--- config.mk ---
export PLATFORM = ihp-sg13g2
export DESIGN_NAME = mem_stage_flat
export DESIGN_NICKNAME = d
export VERILOG_FILES = /design/src/rtl/mem_stage_pkg.sv /design/src/rtl/mem_stage_if.sv /design/src/rtl/mem_stage_load_align.sv /design/src/rtl/mem_stage.sv /design/src/flat_wrapper.sv
export SDC_FILE = /design/constraint.sdc
export NUM_CORES = 1
export LEC_CHECK = 0
export ABC_AREA = 1
export BUFFER_PORTS_ARGS = -buffer_cell sg13g2_buf_1
export CAP_MARGIN = 0
export CORE_UTILIZATION = 45
export CTS_BUF_LIST = sg13g2_buf_16
export CTS_CLUSTER_SIZE = 6
export DETAILED_ROUTE_END_ITERATION = 6
export GPL_TIMING_DRIVEN = 0
export PLACE_DENSITY = 0.74
export SLEW_MARGIN = 40
export SYNTH_ARGS = -nofsm -noshare
export SYNTH_HDL_FRONTEND = slang
export SYNTH_SLANG_ARGS = --single-unit
--- constraint.sdc ---
create_clock -name clk -period 4.22 [get_ports clk]
set_clock_uncertainty 0.1 [all_clocks]
set_input_delay 0.422 -clock clk [delete_from_list [all_inputs] [get_ports clk]]
set_output_delay 0.422 -clock clk [all_outputs]
set_load 0.01 [all_outputs]
--- src/rtl/mem_stage_pkg.sv ---
// mem_stage_pkg: shared widths, access-size and FSM encodings, and the
// fixed-field payload layouts of the EX->MEM and MEM->WB buses.
// The opaque pass-through field (PASS_W bits) sits above the fixed fields
// on both buses.
package mem_stage_pkg;

  localparam int unsigned PASS_W_DEF  = 256;
  localparam int unsigned EX_FIELDS_W = 171;
  localparam int unsigned WB_FIELDS_W = 102;

  function automatic int unsigned ex_to_mem_width(input int unsigned pass_w);
    return pass_w + EX_FIELDS_W;
  endfunction

  function automatic int unsigned mem_to_wb_width(input int unsigned pass_w);
    return pass_w + WB_FIELDS_W;
  endfunction

  typedef enum logic [1:0] {
    SIZE_B = 2'b00,
    SIZE_H = 2'b01,
    SIZE_W = 2'b10,
    SIZE_D = 2'b11
  } mem_size_e;

  typedef enum logic [2:0] {
    ST_IDLE   = 3'd0,
    ST_REQ    = 3'd1,
    ST_WAIT   = 3'd2,
    ST_DONE   = 3'd3,
    ST_CANCEL = 3'd4
  } mem_state_e;

  // Fixed part of the EX->MEM bus, MSB first.
  typedef struct packed {
    logic [31:0] pc;
    logic        reg_wen;
    logic [4:0]  rd;
    logic [63:0] alu_result;
    logic [63:0] store_data;
    logic        mem_read;
    logic        mem_write;
    mem_size_e   mem_size;
    logic        mem_unsigned;
  } ex_fields_t;

  // Fixed part of the MEM->WB bus, MSB first.
  typedef struct packed {
    logic [31:0] pc;
    logic        reg_wen;
    logic [4:0]  rd;
    logic [63:0] reg_wdata;
  } wb_fields_t;

endpackage

--- src/rtl/mem_stage_if.sv ---
// mem_stage_if: all handshake and bus signals around the MEM stage.
//   EX side : ex_to_mem_valid, ex_to_mem_bus -> MEM ; mem_allowin <- MEM
//   WB side : mem_to_wb_valid, mem_to_wb_bus <- MEM ; wb_allowin -> MEM
//   control : mem_flush -> MEM
//   memory  : data_req_* <- MEM ; data_req_ready, data_resp_* -> MEM
//   hazard  : mem_fwd_valid, mem_fwd_rd <- MEM
// master = the MEM stage, slave = its environment.
interface mem_stage_if #(
  parameter int unsigned PASS_W = mem_stage_pkg::PASS_W_DEF
);
  import mem_stage_pkg::*;

  localparam int unsigned EX_W = ex_to_mem_width(PASS_W);
  localparam int unsigned WB_W = mem_to_wb_width(PASS_W);

  logic            ex_to_mem_valid;
  logic            mem_allowin;
  logic [EX_W-1:0] ex_to_mem_bus;
  logic            mem_to_wb_valid;
  logic            wb_allowin;
  logic [WB_W-1:0] mem_to_wb_bus;
  logic            mem_flush;
  logic            data_req_valid;
  logic            data_req_ready;
  logic            data_req_we;
  logic [63:0]     data_req_addr;
  logic [63:0]     data_req_wdata;
  logic [7:0]      data_req_wstrb;
  logic            data_resp_valid;
  logic [63:0]     data_resp_rdata;
  logic            mem_fwd_valid;
  logic [4:0]      mem_fwd_rd;

  modport master (
    input  ex_to_mem_valid, ex_to_mem_bus, wb_allowin, mem_flush,
           data_req_ready, data_resp_valid, data_resp_rdata,
    output mem_allowin, mem_to_wb_valid, mem_to_wb_bus,
           data_req_valid, data_req_we, data_req_addr, data_req_wdata,
           data_req_wstrb, mem_fwd_valid, mem_fwd_rd
  );

  modport slave (
    output ex_to_mem_valid, ex_to_mem_bus, wb_allowin, mem_flush,
           data_req_ready, data_resp_valid, data_resp_rdata,
    input  mem_allowin, mem_to_wb_valid, mem_to_wb_bus,
           data_req_valid, data_req_we, data_req_addr, data_req_wdata,
           data_req_wstrb, mem_fwd_valid, mem_fwd_rd
  );

endinterface

--- src/rtl/mem_stage_load_align.sv ---
// mem_load_align: byte-lane steering for the data port (combinational).
//   rdata_i/off_i/size_i/uns_i -> ld_data_o : lane-selected, extended load
//   sdata_i/off_i/size_i       -> st_wdata_o, st_wstrb_o : store lanes
// Only naturally aligned accesses are meaningful.
module mem_load_align
  import mem_stage_pkg::*;
(
  input  logic [63:0] rdata_i,
  input  logic [2:0]  off_i,
  input  mem_size_e   size_i,
  input  logic        uns_i,
  input  logic [63:0] sdata_i,
  output logic [63:0] ld_data_o,
  output logic [63:0] st_wdata_o,
  output logic [7:0]  st_wstrb_o
);

  logic [63:0] shifted;
  logic [7:0]  mask;

  // Bring the addressed lane down to bit 0.
  assign shifted = rdata_i >> {off_i, 3'b000};

  // Load extension by access size.
  always_comb begin
    ld_data_o = shifted;
    unique case (size_i)
      SIZE_B:  ld_data_o = uns_i ? {56'd0, shifted[7:0]}  : {{56{shifted[7]}},  shifted[7:0]};
      SIZE_H:  ld_data_o = uns_i ? {48'd0, shifted[15:0]} : {{48{shifted[15]}}, shifted[15:0]};
      SIZE_W:  ld_data_o = uns_i ? {32'd0, shifted[31:0]} : {{32{shifted[31]}}, shifted[31:0]};
      SIZE_D:  ld_data_o = shifted;
      default: ld_data_o = shifted;
    endcase
  end

  // Store byte-enable template before lane shift.
  always_comb begin
    mask = 8'hFF;
    unique case (size_i)
      SIZE_B:  mask = 8'h01;
      SIZE_H:  mask = 8'h03;
      SIZE_W:  mask = 8'h0F;
      SIZE_D:  mask = 8'hFF;
      default: mask = 8'hFF;
    endcase
  end

  assign st_wdata_o = sdata_i << {off_i, 3'b000};
  assign st_wstrb_o = mask << off_i;

endmodule

--- src/rtl/mem_stage.sv ---
// mem_stage: MEM pipeline stage. Latches an instruction from EX, issues a
// data-memory request for loads/stores, waits for the response/ack, aligns
// load data and presents the result to WB under valid/allowin handshake.
//   clk, rst : clock, synchronous active-high reset
//   io       : mem_stage_if.master (EX, WB, flush, data port, hazard taps)
module mem_stage #(
  parameter int unsigned PASS_W = mem_stage_pkg::PASS_W_DEF
) (
  input logic       clk,
  input logic       rst,
  mem_stage_if.master io
);
  import mem_stage_pkg::*;

  localparam int unsigned EX_W = ex_to_mem_width(PASS_W);

  mem_state_e        state_q;
  logic              mem_valid_q;
  logic [PASS_W-1:0] pass_q;
  ex_fields_t        ex_q;
  logic [63:0]       reg_wdata_q;

  logic [PASS_W-1:0] pass_in;
  ex_fields_t        ex_in;
  logic              in_is_mem;
  logic              ready_go;
  logic              allowin;
  logic              accept;
  logic              req_valid;
  logic [63:0]       ld_data;
  logic [63:0]       st_wdata;
  logic [7:0]        st_wstrb;

  assign pass_in   = io.ex_to_mem_bus[EX_W-1 -: PASS_W];
  assign ex_in     = ex_fields_t'(io.ex_to_mem_bus[EX_FIELDS_W-1:0]);
  assign in_is_mem = ex_in.mem_read || ex_in.mem_write;

  // CANCEL blocks new entries until the orphaned response drains.
  assign ready_go  = (state_q == ST_DONE);
  assign allowin   = (state_q != ST_CANCEL) && (!mem_valid_q || (ready_go && io.wb_allowin));
  assign accept    = io.ex_to_mem_valid && allowin && !io.mem_flush;
  assign req_valid = (state_q == ST_REQ) && mem_valid_q && !io.mem_flush;

  mem_load_align u_align (
    .rdata_i    (io.data_resp_rdata),
    .off_i      (ex_q.alu_result[2:0]),
    .size_i     (ex_q.mem_size),
    .uns_i      (ex_q.mem_unsigned),
    .sdata_i    (ex_q.store_data),
    .ld_data_o  (ld_data),
    .st_wdata_o (st_wdata),
    .st_wstrb_o (st_wstrb)
  );

  // Stage FSM and payload registers.
  always_ff @(posedge clk) begin
    if (rst) begin
      state_q     <= ST_IDLE;
      mem_valid_q <= 1'b0;
      pass_q      <= '0;
      ex_q        <= '0;
      reg_wdata_q <= '0;
    end else begin
      unique case (state_q)
        ST_IDLE, ST_DONE: begin
          if (io.mem_flush) begin
            state_q     <= ST_IDLE;
            mem_valid_q <= 1'b0;
          end else if (accept) begin
            mem_valid_q <= 1'b1;
            pass_q      <= pass_in;
            ex_q        <= ex_in;
            reg_wdata_q <= ex_in.alu_result;
            state_q     <= in_is_mem ? ST_REQ : ST_DONE;
          end else if ((state_q == ST_DONE) && io.wb_allowin) begin
            state_q     <= ST_IDLE;
            mem_valid_q <= 1'b0;
          end
        end
        ST_REQ: begin
          if (io.mem_flush) begin
            state_q     <= ST_IDLE;
            mem_valid_q <= 1'b0;
          end else if (io.data_req_ready) begin
            state_q <= ST_WAIT;
          end
        end
        ST_WAIT: begin
          if (io.mem_flush) begin
            // A response arriving with the flush has nothing left to drain.
            mem_valid_q <= 1'b0;
            state_q     <= io.data_resp_valid ? ST_IDLE : ST_CANCEL;
          end else if (io.data_resp_valid) begin
            reg_wdata_q <= ex_q.mem_read ? ld_data : ex_q.alu_result;
            state_q     <= ST_DONE;
          end
        end
        ST_CANCEL: begin
          if (io.data_resp_valid) state_q <= ST_IDLE;
        end
        default: begin
          state_q     <= ST_IDLE;
          mem_valid_q <= 1'b0;
        end
      endcase
    end
  end

  assign io.mem_allowin     = allowin;
  assign io.mem_to_wb_valid = mem_valid_q && ready_go && !io.mem_flush;
  assign io.mem_to_wb_bus   = {pass_q, ex_q.pc, ex_q.reg_wen, ex_q.rd, reg_wdata_q};

  assign io.data_req_valid  = req_valid;
  assign io.data_req_we     = req_valid && ex_q.mem_write;
  assign io.data_req_addr   = ex_q.alu_result;
  assign io.data_req_wdata  = st_wdata;
  assign io.data_req_wstrb  = req_valid ? st_wstrb : 8'h00;

  assign io.mem_fwd_valid   = mem_valid_q && ex_q.reg_wen;
  assign io.mem_fwd_rd      = ex_q.rd;

endmodule
--- src/flat_wrapper.sv ---
// flat-port wrapper written by rule: the top's interface ports become plain ports
module mem_stage_flat import mem_stage_pkg::*;
#(
  parameter int unsigned PASS_W = mem_stage_pkg::PASS_W_DEF
)
  (clk, rst, io_ex_to_mem_valid, io_ex_to_mem_bus, io_wb_allowin, io_mem_flush, io_data_req_ready, io_data_resp_valid, io_data_resp_rdata, io_mem_allowin, io_mem_to_wb_valid, io_mem_to_wb_bus, io_data_req_valid, io_data_req_we, io_data_req_addr, io_data_req_wdata, io_data_req_wstrb, io_mem_fwd_valid, io_mem_fwd_rd);
  mem_stage_if #(.PASS_W(PASS_W)) io_i ();
  input logic clk;
  input logic rst;
  input wire logic [$bits(io_i.ex_to_mem_valid)-1:0] io_ex_to_mem_valid;
  input wire logic [$bits(io_i.ex_to_mem_bus)-1:0] io_ex_to_mem_bus;
  input wire logic [$bits(io_i.wb_allowin)-1:0] io_wb_allowin;
  input wire logic [$bits(io_i.mem_flush)-1:0] io_mem_flush;
  input wire logic [$bits(io_i.data_req_ready)-1:0] io_data_req_ready;
  input wire logic [$bits(io_i.data_resp_valid)-1:0] io_data_resp_valid;
  input wire logic [$bits(io_i.data_resp_rdata)-1:0] io_data_resp_rdata;
  output wire logic [$bits(io_i.mem_allowin)-1:0] io_mem_allowin;
  output wire logic [$bits(io_i.mem_to_wb_valid)-1:0] io_mem_to_wb_valid;
  output wire logic [$bits(io_i.mem_to_wb_bus)-1:0] io_mem_to_wb_bus;
  output wire logic [$bits(io_i.data_req_valid)-1:0] io_data_req_valid;
  output wire logic [$bits(io_i.data_req_we)-1:0] io_data_req_we;
  output wire logic [$bits(io_i.data_req_addr)-1:0] io_data_req_addr;
  output wire logic [$bits(io_i.data_req_wdata)-1:0] io_data_req_wdata;
  output wire logic [$bits(io_i.data_req_wstrb)-1:0] io_data_req_wstrb;
  output wire logic [$bits(io_i.mem_fwd_valid)-1:0] io_mem_fwd_valid;
  output wire logic [$bits(io_i.mem_fwd_rd)-1:0] io_mem_fwd_rd;
  assign io_i.ex_to_mem_valid = io_ex_to_mem_valid;
  assign io_i.ex_to_mem_bus = io_ex_to_mem_bus;
  assign io_i.wb_allowin = io_wb_allowin;
  assign io_i.mem_flush = io_mem_flush;
  assign io_i.data_req_ready = io_data_req_ready;
  assign io_i.data_resp_valid = io_data_resp_valid;
  assign io_i.data_resp_rdata = io_data_resp_rdata;
  assign io_mem_allowin = io_i.mem_allowin;
  assign io_mem_to_wb_valid = io_i.mem_to_wb_valid;
  assign io_mem_to_wb_bus = io_i.mem_to_wb_bus;
  assign io_data_req_valid = io_i.data_req_valid;
  assign io_data_req_we = io_i.data_req_we;
  assign io_data_req_addr = io_i.data_req_addr;
  assign io_data_req_wdata = io_i.data_req_wdata;
  assign io_data_req_wstrb = io_i.data_req_wstrb;
  assign io_mem_fwd_valid = io_i.mem_fwd_valid;
  assign io_mem_fwd_rd = io_i.mem_fwd_rd;
  mem_stage #(.PASS_W(PASS_W)) u_core (.clk(clk), .rst(rst), .io(io_i));
endmodule
Word level (Yosys, flattened, before mapping)
Cells that the tools add are included.

Eq/ne operators: 17. Shift operators: 3. Muxes and demuxes: 28. Bitwise gates (word level): 2. Reduce and logical (&&, ||, !) cells: 23.

Operator list (number): 64-bit 2-to-1 mux (8); 64-bit one-hot mux with 4 select lines (1); 64-bit one-hot mux with 2 select lines (1); 64-bit by 6-bit << shifter with 64-bit output (1); 64-bit by 6-bit >> shifter with 64-bit output (1); 8-bit one-hot mux with 4 select lines (1); 3-bit 2-to-1 mux (9); 3-bit one-hot mux with 4 select lines (1); 1-bit logical AND (10); 3-bit != test (second input constant) (3); 8-bit 2-to-1 mux (1); 2-bit != test (second input constant) (4); 8-bit by 3-bit << shifter with 8-bit output (1); 3-bit by 2-bit == test with 1-bit output (second input constant) (2); 3-bit AND reduction (2); 5-bit AND reduction (1); 2-bit == test (second input constant) (2); 1-bit 2-to-1 mux (4); 2-bit by 1-bit != test with 1-bit output (second input constant) (2); 4-bit by 2-bit != test with 1-bit output (second input constant) (1); 4-bit AND reduction (1); 2-bit OR reduction (2); 3-bit by 1-bit == test with 1-bit output (second input constant) (1); 3-bit == test (second input constant) (1); other kinds (9) (12).

Bits in registers: 495. Bits of input ports: 498.

Depth between registers and ports, before layout
Gate-level depths: netlist (run 1).

Depth after elaboration: 9. Depth in mapped cells: 16. Depth with buffers taken out: 11.

Cells and area by module
From an unflattened synthesis (run 1), not the netlist that was laid out.

Cells, all modules: 3401. Area, all modules: 50947.6 um^2.

By module, submodules not included: mem_stage (instances 1, cells each 2603, area an instance 44100.8 um^2, sequential area each 24249.5 um^2); mem_load_align (instances 1, cells each 798, area an instance 6846.8 um^2, sequential area each 0.0 um^2).

Least setup slack after synthesis (run 1)
No wires, ideal clock.

Path type: in2out. Start point: in io_mem_flush. End point: out io_data_req_wstrb[1]. Arrival: 1.067 ns. Data required time: 3.698 ns. Path slack: 2.631 ns. Cell stages on the path: 6. Path buffers: 1. Cell sequence: buf_1 -> inv_1 -> nand3_1 -> nor2_1 -> nand2_1 -> nor2b_1.

Cells in the longest elaborated chain, start to end: 3.

Ends and longest elaborated chain: from (decl) (line flat_wrapper.sv:13) `input wire logic [$bits(io_i.mem_flush)-1:0] io_mem_flush;`; 1-bit logical NOT (line mem_stage.sv:42) `assign req_valid = (state_q == ST_REQ) && mem_valid_q && !io.mem_flush;`; 1-bit logical AND (line mem_stage.sv:42); net io_data_req_valid (line flat_wrapper.sv:20) `output wire logic [$bits(io_i.data_req_valid)-1:0] io_data_req_valid;`; 8-bit 2-to-1 mux (line mem_stage.sv:117) `assign io.data_req_wstrb = req_valid ? st_wstrb : 8'h00;`; to (decl) (line flat_wrapper.sv:24) `output wire logic [$bits(io_i.data_req_wstrb)-1:0] io_data_req_wstrb;`.

The timed path passes the listed nets, and every way through them passes these cells.

Final worst setup path (run 1)
Start point: reg u_core.ex_q, in the netlist u_core.io.data_req_addr[1]. End point: out io_data_req_wdata[44].

Cells in the longest elaborated chain, start to end: 1.

Ends and longest elaborated chain: from (decl) (line mem_stage.sv:20) `ex_fields_t ex_q;`; from (signal assigned) (line mem_stage.sv:72) `ex_q <= ex_in;`; 64-bit by 6-bit << shifter with 64-bit output (line mem_stage_load_align.sv:48) `assign st_wdata_o = sdata_i << {off_i, 3'b000};`; to (decl) (line flat_wrapper.sv:23) `output wire logic [$bits(io_i.data_req_wdata)-1:0] io_data_req_wdata;`.

Every way passes these cells.

==> results.cfg, run 1 <==
[place]
port_buffers = 999
gp_congestion = 0.750
placedInstanceArea_sq_mm = 0.0606
place_hpwl_um = 160000

[grt]
grt_pass1_vias = 29700
grt_overflow = 0
grt_usage_pct = 17.9
antenna_found_initial = 16
grt_pass1_wl_um = 255000
grt_max_degree = 17

[critical_path]
r2r_slack_ns = 1.74
path_class = flip-flop to output port
max_stage_delay_ns = 0.25
cp_num_buf_inv = 13
critPathCaptureType = output port
crit_path_start = u_core.io.data_req_addr[1]
cp_data_required_time_ns = 3.70
arrival_ns = 2.92
worstSetupStartpointType = flip-flop
critical_path.top_delay_family = buffers and inverters
cpMaxStageDelayCell = buf_1
crit_path_cell_trace = buf_8 -> inv_2 -> buf_8 -> buf_1 -> buf_2 -> buf_1 -> buf_4 -> buf_1 -> buf_4 -> buf_1 -> buf_2 -> buf_1 -> nand2_1 -> a22oi_1 -> buf_1
cpMostUsedCell = buf_1
cp_max_fo = 8
r2r-start = u_core.io.data_req_addr[0]

[outcome]
violations = fanout limit
status = finished with violations

[timing]
grt_setup_unrepaired = no
drv_fanout = 1
drv_slew = 0
finalHoldViolCount = 0
setup_viol = 0
min_period_ns = 3.44
max_freq_ghz = 0.291
finalCritPeriodShare_pct = 81.5
slew_headroom_pct = 79.4
setup_tns_ns = 0
worst_slew_pin_slew_ns = 0.517

[pwr]
ir_drop_v = 0.00873
switching_share_pct = 24.1
pwr-share-seq_pct = 46.6
power.density_mw_per_mm2 = 240
p_int_mw = 12.0
comb_power_share_pct = 18.1
power_switching_mw = 3.81
pwr-share-clk_pct = 35.3
power_leakage_nw = 2810

[cts]
cts_buffer_depth = 3
path_clk_slew_ns = 0.02
cts_sinks = 495
cts_resized = 0
root_buffer = buf_16
cts_made_buffers = 100
holdBufCountCts = 0
postCtsSetupRepairBufs = 0
h-tree-depth = 4
clk_latency_ns = 0.35
cts_tree = built

[drt]
drc = 0
wl_per_cell_um = 36.0
drtIter0Drc = 2820
vias = 30500
via_per_inst = 5.91
firstDrtPassIters = 5
wirelength_um = 186000
antenna_left = 0

[finish]
area_delta_synth_final_pct = 37.3
drive_above_1_share_pct = 6.21
antenna_cells = 0
layout_commonest_cell = buf_1
nFillCells = 5606
layout_common_cells = 1465 x buf_1, 672 x o21ai_1, 623 x a21oi_1, 495 x dfrbpq_1, 495 x tiehi
stdcell_area_sq_mm = 0.0658
nets = 5651

[job]
drv_cap = 0

[min_path]
worstHoldPathType = primary input to flip-flop
min_from = rst

[synthesis]
synth_warnings = 1
synth.top_cell.area_share_pct = 50.6
synth_top_cell_by_area = dfrbpq_1
synth_seq_cells = 495
syn_inst = 3298
ys_types = 29
ys_top_cells_by_area = dfrbpq_1 51%, o21ai_1 13%, a21oi_1 12%, inv_1 5.3%, nand2_1 4.2%
seq_area_frac_synth_pct = 50.6
syn_area_sq_mm = 0.0479
syn_avg_cell_area_sq_um = 14.5

[floorplanning]
floorplan.rows = 85
die-width_um = 361
initial_core_util_pct = 45.7
fp.dieH_um = 361
die-area_sq_mm = 0.130
pin_count = 1002
core_sq_mm = 0.105
nWellTaps = 0
==> flip-flops by register name, indices dropped and copies added (netlist names) <==
| signal | count |
|---|---|
| u_core.io.mem_to_wb_bus | 33 |
| u_core.pass_q | 256 |
| u_core.state_q | 3 |
| u_core.reg_wdata_q | 64 |
| u_core.io.data_req_addr | 64 |
| u_core.io.mem_fwd_rd | 5 |
| u_core.ex_q | 69 |
| u_core.mem_valid_q | 1 |
==> cell usage after synthesis, drive strengths merged <==
| master | number |
|---|---|
| a21o | 11 |
| a21oi | 633 |
| a22oi | 23 |
| and2 | 2 |
| and3 | 3 |
| buf | 389 |
| dfrbpq | 495 |
| inv | 471 |
| mux2 | 4 |
| nand2 | 283 |
| nand2b | 48 |
| nand3 | 91 |
| nand4 | 32 |
| nor2 | 121 |
| nor2b | 4 |
| nor3 | 14 |
| nor4 | 1 |
| o21ai | 672 |
| tiehi | 1 |
==> area by class of cell <==
| cell class | count | area [sq um] | share of cell area [%] |
|---|---|---|---|
| repair buffers | 1259 | 9140 | 13.9 |
| multi-input cells | 1942 | 17200 | 26.1 |
| plain buffers | 389 | 3890 | 5.92 |
| inverters | 471 | 2590 | 3.93 |
| clock inverters | 1 | 10.9 | 0.0166 |
| tie cells | 495 | 3590 | 5.46 |
| clock buffers | 113 | 5130 | 7.80 |
| flip-flops and latches | 495 | 24200 | 36.9 |
==> through the flow <==
step | util (%) | cells | power, mW | worst slack, ns | hold WS [ns]
detailed placement | 57.9 | 5050 | 10.1 | 1.20 | 0.176
global route | 62.8 | 5165 | 16.2 | 0.585 | 0.0369
CTS | 62.8 | 5164 | 15.7 | 0.786 | 0.0845
finish | 62.8 | 5165 | 15.8 | 0.781 | 0.132
global placement | 56.1 | 4791 | 9.94 | 1.84 | 0.173
floorplan | - | 3792 | 8.80 | 2.63 | 0.164
==> power groups by stage <==
stage / Sequential [mW] / Clock, mW / Combinational (mW)
floorplan: 7.40 / 0 / 1.39
global placement: 7.37 / 0 / 2.57
detailed placement: 7.39 / 0 / 2.76
CTS: 7.34 / 5.57 / 2.78
global route: 7.38 / 5.77 / 3.06
finish: 7.35 / 5.58 / 2.85
==> layer usage <==
layer   vias to the layer above  part of all wire [%]  track usage (%)  wire (um)
Metal5                        -                   1.2            0.435       2270
Metal4                      187                   8.5             1.71      15700
Metal3                     1857                    49             31.6      90900
Metal2                    14100                    41             38.6      77100
Metal1                    14400                     -                -          -
==> worst paths after layout <==
| kind | end | cells after the start |
|---|---|---|
| hold reg to reg | u_core.pass_q[32] | 2 |
| setup / recovery | io_data_req_wdata[44] | 15 |
| setup reg to reg | u_core.reg_wdata_q[61] | 16 |
| hold / removal | u_core.reg_wdata_q[4] | 2 |
==> kinds of logic after synthesis <==
group / after synthesis / synth area share (%)
AND/OR/NAND/NOR: 599 / 10.0
flip-flops: 495 / 50.6
buffers and inverters: 860 / 13.5
AO/OA/AOI/OAI: 1339 / 25.6
other: 1 / 0.0152
multiplexers: 4 / 0.152
==> worst register-to-register path: stages, from the launching register on <==
cell and delay, ns:
dfrbpq_1 0.19, buf_8 0.08, buf_1 0.19, buf_8 0.14, buf_1 0.19, nor2_2 0.08
buf_4 0.10, buf_1 0.19, nand2_2 0.07, a21oi_1 0.08, nand3_1 0.07, buf_2 0.13
buf_4 0.13, buf_1 0.17, nand4_1 0.28, nand2_1 0.08, a21oi_1 0.09
Note: power is estimated with default switching activity, not from simulation.
==> run 2, diff against run 1 <==
ABC_AREA = 0   (was 1)
PLACE_DENSITY = 0.77   (was 0.74)
clock period = 2.8 ns   (was 4.22 ns; I/O delays follow)
==> run 2 against run 1 <==
  * The flow still finishes with violations (fanout limit)
  * Total power increased by 39%
  * Sequential share of layout area decreased by 3.9 points
  * Synthesized area increased by 1.3%
  * Die area increased by 1.2%
  * Hold slack got worse by 0.040 ns
  * First-iteration DRC count increased by 25%
  * Critical path type unchanged
  * Register-to-register slack got worse by 1.5 ns
==> results.cfg, run 2 <==
[synthesis]
syn_inst = 3064
syn_area_sq_mm = 0.0485
ys_types = 31
synth_warnings = 1
seq_area_frac_synth_pct = 50.0
synth.top_cell.area_share_pct = 50.0
synth_seq_cells = 495
synth_common_cells = 955 x nand2_1, 541 x a21oi_1, 495 x dfrbpq_1
synth_ff_type = dfrbpq_1
synth_top_cell_by_area = dfrbpq_1
syn_avg_cell_area_sq_um = 15.8
synth.most_common_cell = nand2_1
ys_top_cells_by_area = dfrbpq_1 50%, nand2_1 14%, a21oi_1 10%, mux2_1 4.2%, buf_1 3.4%

[floorplanning]
nWellTaps = 0
fp.dieH_um = 363
die-area_sq_mm = 0.132
die-width_um = 363
initial_core_util_pct = 45.5
pin_count = 1002
core_sq_mm = 0.107
floorplan.rows = 86

[critical_path]
cp_data_required_time_ns = 2.42
max_stage_delay_ns = 0.20
cp_num_buf_inv = 12
arrival_ns = 2.27
cp_max_fo = 8
cp.depth = 15
critPathCaptureType = output port
worstRegToRegCells = 14
cpMostUsedCell = buf_4
critical_path.top_delay_family = buffers and inverters
crit_path_cell_trace = buf_16 -> buf_4 -> buf_4 -> buf_4 -> buf_8 -> buf_4 -> buf_8 -> buf_8 -> buf_4 -> buf_4 -> buf_2 -> o21ai_1 -> nor2b_1 -> nor3_1 -> buf_1
r2r_slack_ns = 0.21
worstSetupStartpointType = flip-flop
cpMaxStageDelayCell = dfrbpq_2
path_class = flip-flop to output port

[job]
drv_cap = 0

[timing]
setup_viol = 0
finalCritPeriodShare_pct = 94.6
setup_tns_ns = 0
drv_slew = 0
drv_fanout = 1
min_period_ns = 2.65
finalHoldViolCount = 0
max_freq_ghz = 0.378
worst_slew_pin_slew_ns = 0.541
slew_headroom_pct = 78.4

[outcome]
status = finished with violations
violations = fanout limit

[grt]
grt_pass1_vias = 31500
grt_overflow = 0
grt_pass1_wl_um = 281000
antenna_found_initial = 1
grt_max_degree = 17
grt_usage_pct = 19.4

[cts]
cts_buffer_depth = 3
clk_latency_ns = 0.39
cts_tree = built
cts_sinks = 495
path_clk_slew_ns = 0.02
postCtsSetupRepairBufs = 0
cts_made_buffers = 100
root_buffer = buf_16
h-tree-depth = 4

[drt]
top_layer = Metal5
metal4WireLength_um = 29900
dr_wl_metal3_um = 87800
wl_per_cell_um = 39.2
via_per_inst = 6.34
antenna_left = 0
drtIter0Drc = 3531
wirelength_um = 209000
drc = 0
metal2Wirelength_um = 89600
firstDrtPassIters = 5
vias = 33800

[finish]
fin_util_pct = 69.0
largest_reg_flops = 256
antenna_cells = 0
layout_common_cells = 1420 x buf_1, 955 x nand2_1, 540 x a21oi_1, 495 x tiehi, 494 x dfrbpq_1
drive_above_1_share_pct = 6.36
reg_top3 = u_core.pass_q (256), u_core.ex_q (69)
layout_commonest_cell = buf_1
area_delta_synth_final_pct = 51.5
top_register = u_core.pass_q
nets = 5817

[min_path]
min_path_cells = 3
worstHoldPathType = primary input to flip-flop

[pwr]
power_leakage_nw = 2710
ir_drop_v = 0.0129
power.density_mw_per_mm2 = 299
power_mw = 22.0

[place]
place_hpwl_um = 150000
gp_congestion = 0.647
port_buffers = 999
-- run 2: worst paths after layout --
| kind | from | endpoint |
|---|---|---|
| hold reg to reg | u_core.io.mem_to_wb_bus[71] | u_core.io.mem_to_wb_bus[71] |
| setup / recovery | u_core.io.data_req_addr[1] | io_data_req_wstrb[3] |
| setup reg to reg | u_core.state_q[2] | u_core.pass_q[72] |
| hold / removal | io_ex_to_mem_bus[94] | u_core.io.data_req_addr[25] |
-- run 2: worst reg2reg max path: cells and delay by family, from the launching register on --
| family | cells | stage delay (ns) |
|---|---|---|
| simple gates | 3 | 0.33 |
| flops | 1 | 0.16 |
| compound gates | 2 | 0.30 |
| buf+inv | 9 | 1.60 |
-- run 2: power breakdown --
| part | switching, mW | internal [mW] | total [mW] |
|---|---|---|---|
| Combinational | 1.72 | 1.31 | 3.03 |
| Clock | 2.74 | 5.85 | 8.59 |
| Sequential | 0.195 | 10.1 | 10.3 |
-- run 2: layout make-up --
type	instances	area (sq um)
Buffer	400	4390
Timing Repair Buffer	1659	16200
Fill cell	4715	33100
Inverter	27	151
Tie cell	495	3590
Sequential cell	495	24300
Clock buffer	113	5130
Multi-Input combinational cell	2141	19800
Clock inverter	1	10.9
-- run 2: metrics by stage --
| step | setup WS, ns | cells | cell area, sq um | hold slack [ns] |
|---|---|---|---|---|
| global route | -0.0163 | 5331 | 73500 | 0.00797 |
| finish | 0.152 | 5331 | 73500 | 0.0919 |
| detailed placement | -0.397 | 4795 | 61100 | 0.186 |
| global placement | 0.733 | 4557 | 59300 | 0.184 |
| CTS | 0.0196 | 5308 | 72900 | 0.00121 |
| floorplan | 1.12 | 3558 | 52100 | 0.176 |
-- run 2: timing repair --
action,4_1_cts,5_1_grt
gates cloned,0,0
resized for setup,40,45
hold buffers,399,23
pin swaps,0,5
endpoints found under the hold margin,422,23
setup endpoints to repair,62,60
-- run 2: metal layers --
| layer | track usage, % | up-vias |
|---|---|---|
| Metal5 | 0.194 | - |
| Metal3 | 29.6 | 3158 |
| Metal1 | - | 14600 |
| Metal2 | 45.3 | 15900 |
| Metal4 | 4.28 | 141 |
-- run 2: cell families (layout without fill, tap and decap cells) --
kind of cell,Yosys count,after routing,share of synthesized area [%]
compound gates,767,767,15.1
mux,140,140,6.31
simple gates,1234,1234,19.3
buf+inv,427,2200,9.26
flops,495,495,50.0
other cells,1,495,0.0150
==> run 3, diff against run 2 <==
==> constraint.sdc (replaced) <==
create_clock -name clk -period 2.8 [get_ports clk]
set_clock_uncertainty 0.1 [all_clocks]
set_input_delay 0.56 -clock clk [delete_from_list [all_inputs] [get_ports clk]]
set_output_delay 0.56 -clock clk [all_outputs]
set_load 0.01 [all_outputs]
==> run 3 against run 2 <==
  * The run still ends with fanout limit unresolved
  * Final cell count decreased by 7.9%
  * Non-clock buffer count decreased by 421
  * Clock power decreased by 2%
  * Global-route usage decreased by 2.5 points
  * Clock-buffer cell count unchanged
  * Sequential share of layout area increased by 3.3 points
  * Wire length decreased by 15%
  * Cell area decreased by 9.0%
  * Highest routed layer unchanged
==> results.cfg, run 3 (synthesis results as in run 2) <==
[timing]
worst_slew_pin_slew_ns = 0.529
max_freq_ghz = 0.368
slew_headroom_pct = 78.9
finalCritPeriodShare_pct = 97.0
finalHoldViolCount = 0
drv_slew = 0
setup_tns_ns = 0
setup_viol = 0
hold_slack_ns = 0.190
min_period_ns = 2.72
grt_setup_unrepaired = no
timing.final.ws_setup_ns = 0.0842
drv_fanout = 1

[critical_path]
cp_num_buf_inv = 10
path_class = flip-flop to output port
crit_path_cell_trace = buf_8 -> buf_4 -> buf_8 -> buf_4 -> buf_8 -> buf_4 -> buf_8 -> buf_1 -> buf_8 -> and2_1 -> a21oi_1 -> o21ai_1 -> buf_1
critical_path.top_delay_family = buffers and inverters
cp_data_required_time_ns = 2.14
crit_path_start = u_core.io.data_req_addr[0]
worstSetupStartpointType = flip-flop
critPathCaptureType = output port
cpMostUsedCell = buf_8
cp_max_fo = 8
cpMaxStageDelayCell = o21ai_1
arrival_ns = 2.06
max_stage_delay_ns = 0.21
r2r-start = u_core.state_q[2]

[grt]
grt_max_degree = 17
grt_usage_pct = 16.8
grt_overflow = 0
antenna_found_initial = 0
grt_pass1_vias = 28300
grt_pass1_wl_um = 244000

[floorplanning]
initial_core_util_pct = 45.5
fp.dieH_um = 363
floorplan.rows = 86
pin_count = 1002
die-width_um = 363
die-area_sq_mm = 0.132
nWellTaps = 0
core_sq_mm = 0.107

[finish]
top_register = u_core.pass_q
nets = 5396
drive_above_1_share_pct = 7.27
largest_reg_flops = 256
antenna_cells = 0
reg_top3 = u_core.pass_q (256), u_core.ex_q (69)
fin_util_pct = 62.7
layout_commonest_cell = buf_1
nFillCells = 5518
area_delta_synth_final_pct = 37.8
layout_common_cells = 1410 x buf_1, 954 x nand2_1, 538 x a21oi_1, 495 x tiehi, 494 x dfrbpq_1

[drt]
vias = 29100
metal4WireLength_um = 14600
firstDrtPassIters = 5
wl_per_cell_um = 36.1
drc = 0
antenna_left = 0
drtIter0Drc = 2358
wirelength_um = 177000
via_per_inst = 5.92
dr_wl_metal3_um = 82500
metal2Wirelength_um = 79500

[place]
gp_congestion = 0.647
pre_cts_ws_ns = -0.677
port_buffers = 999
place_hpwl_um = 150000

[min_path]
worstHoldPathType = flip-flop to flip-flop
min_from = u_core.pass_q[231]

[cts]
path_clk_slew_ns = 0.02
cts_made_buffers = 100
root_buffer = buf_16
cts_sinks = 495
cts_buffer_depth = 3
clk_latency_ns = 0.35
cts_tree = built
h-tree-depth = 4

[pwr]
power_leakage_nw = 2910
power.density_mw_per_mm2 = 318
power_mw = 21.3
ir_drop_v = 0.0199

[outcome]
violations = fanout limit
status = finished with violations

[job]
drv_cap = 0
==> run 3: changes by cell type in the layout (fill, tap and decap cells not counted), sizes merged <==
cell         previous run  this run
dlygate4sd3           422         0
buf                  1750      1751
==> run 3: final timing paths <==
path / endpoint / slack, ns / cells past startpoint
hold reg to reg: u_core.pass_q[231] / 0.19 / 2
setup / recovery: io_data_req_wdata[45] / 0.08 / 13
hold / removal: u_core.pass_q[231] / 0.19 / 2
setup reg to reg: u_core.ex_q[37] / 0.30 / 16
==> run 3: per-stage QoR <==
| step | cell area (sq um) | instances |
|---|---|---|
| CTS | 66600 | 4910 |
| floorplan | 52100 | 3558 |
| finish | 66900 | 4910 |
| detailed placement | 61100 | 4795 |
| global route | 66900 | 4910 |
| global placement | 59300 | 4557 |
==> run 3: cell type report <==
cell class                 instances  area (sq um)  area share [%]
clock inverter                     1          10.9          0.0163
multi-input combinational       2141         19800            29.7
buffer                           400          4430            6.63
timing repair buffer            1238          9470            14.2
sequential                       495         24300            36.3
tie                              495          3590            5.37
clock buffer                     113          5130            7.67
inverter                          27           151           0.225
==> run 3: worst min-delay path, stage by stage (launching register included) <==
cell and delay (ns):
dfrbpq_1 0.17, nand2_1 0.03, a21oi_1 0.05
==> run 3: where the power goes <==
part / total, mW / internal (mW) / switching, mW
clock network: 8.42 / 5.84 / 2.57
logic: 2.54 / 1.01 / 1.53
registers: 10.3 / 10.1 / 0.170
total: 21.3 / 17.0 / 4.27
==> run 3: metal layers <==
| layer | GRT usage [%] | vias to the layer above | part of all wire (%) |
|---|---|---|---|
| Metal2 | 38.3 | 13600 | 45 |
| Metal4 | 1.74 | 55 | 8.2 |
| Metal3 | 28.3 | 1623 | 47 |
| Metal5 | 0.0803 | - | 0.32 |
| Metal1 | - | 13800 | - |
==> run 3: what timing repair did <==
action	CTS	global route
setup endpoints to repair	63	55
hold buffers	0	0
setup buffers	1	0
gates resized for setup	90	36
pin swaps	3	7
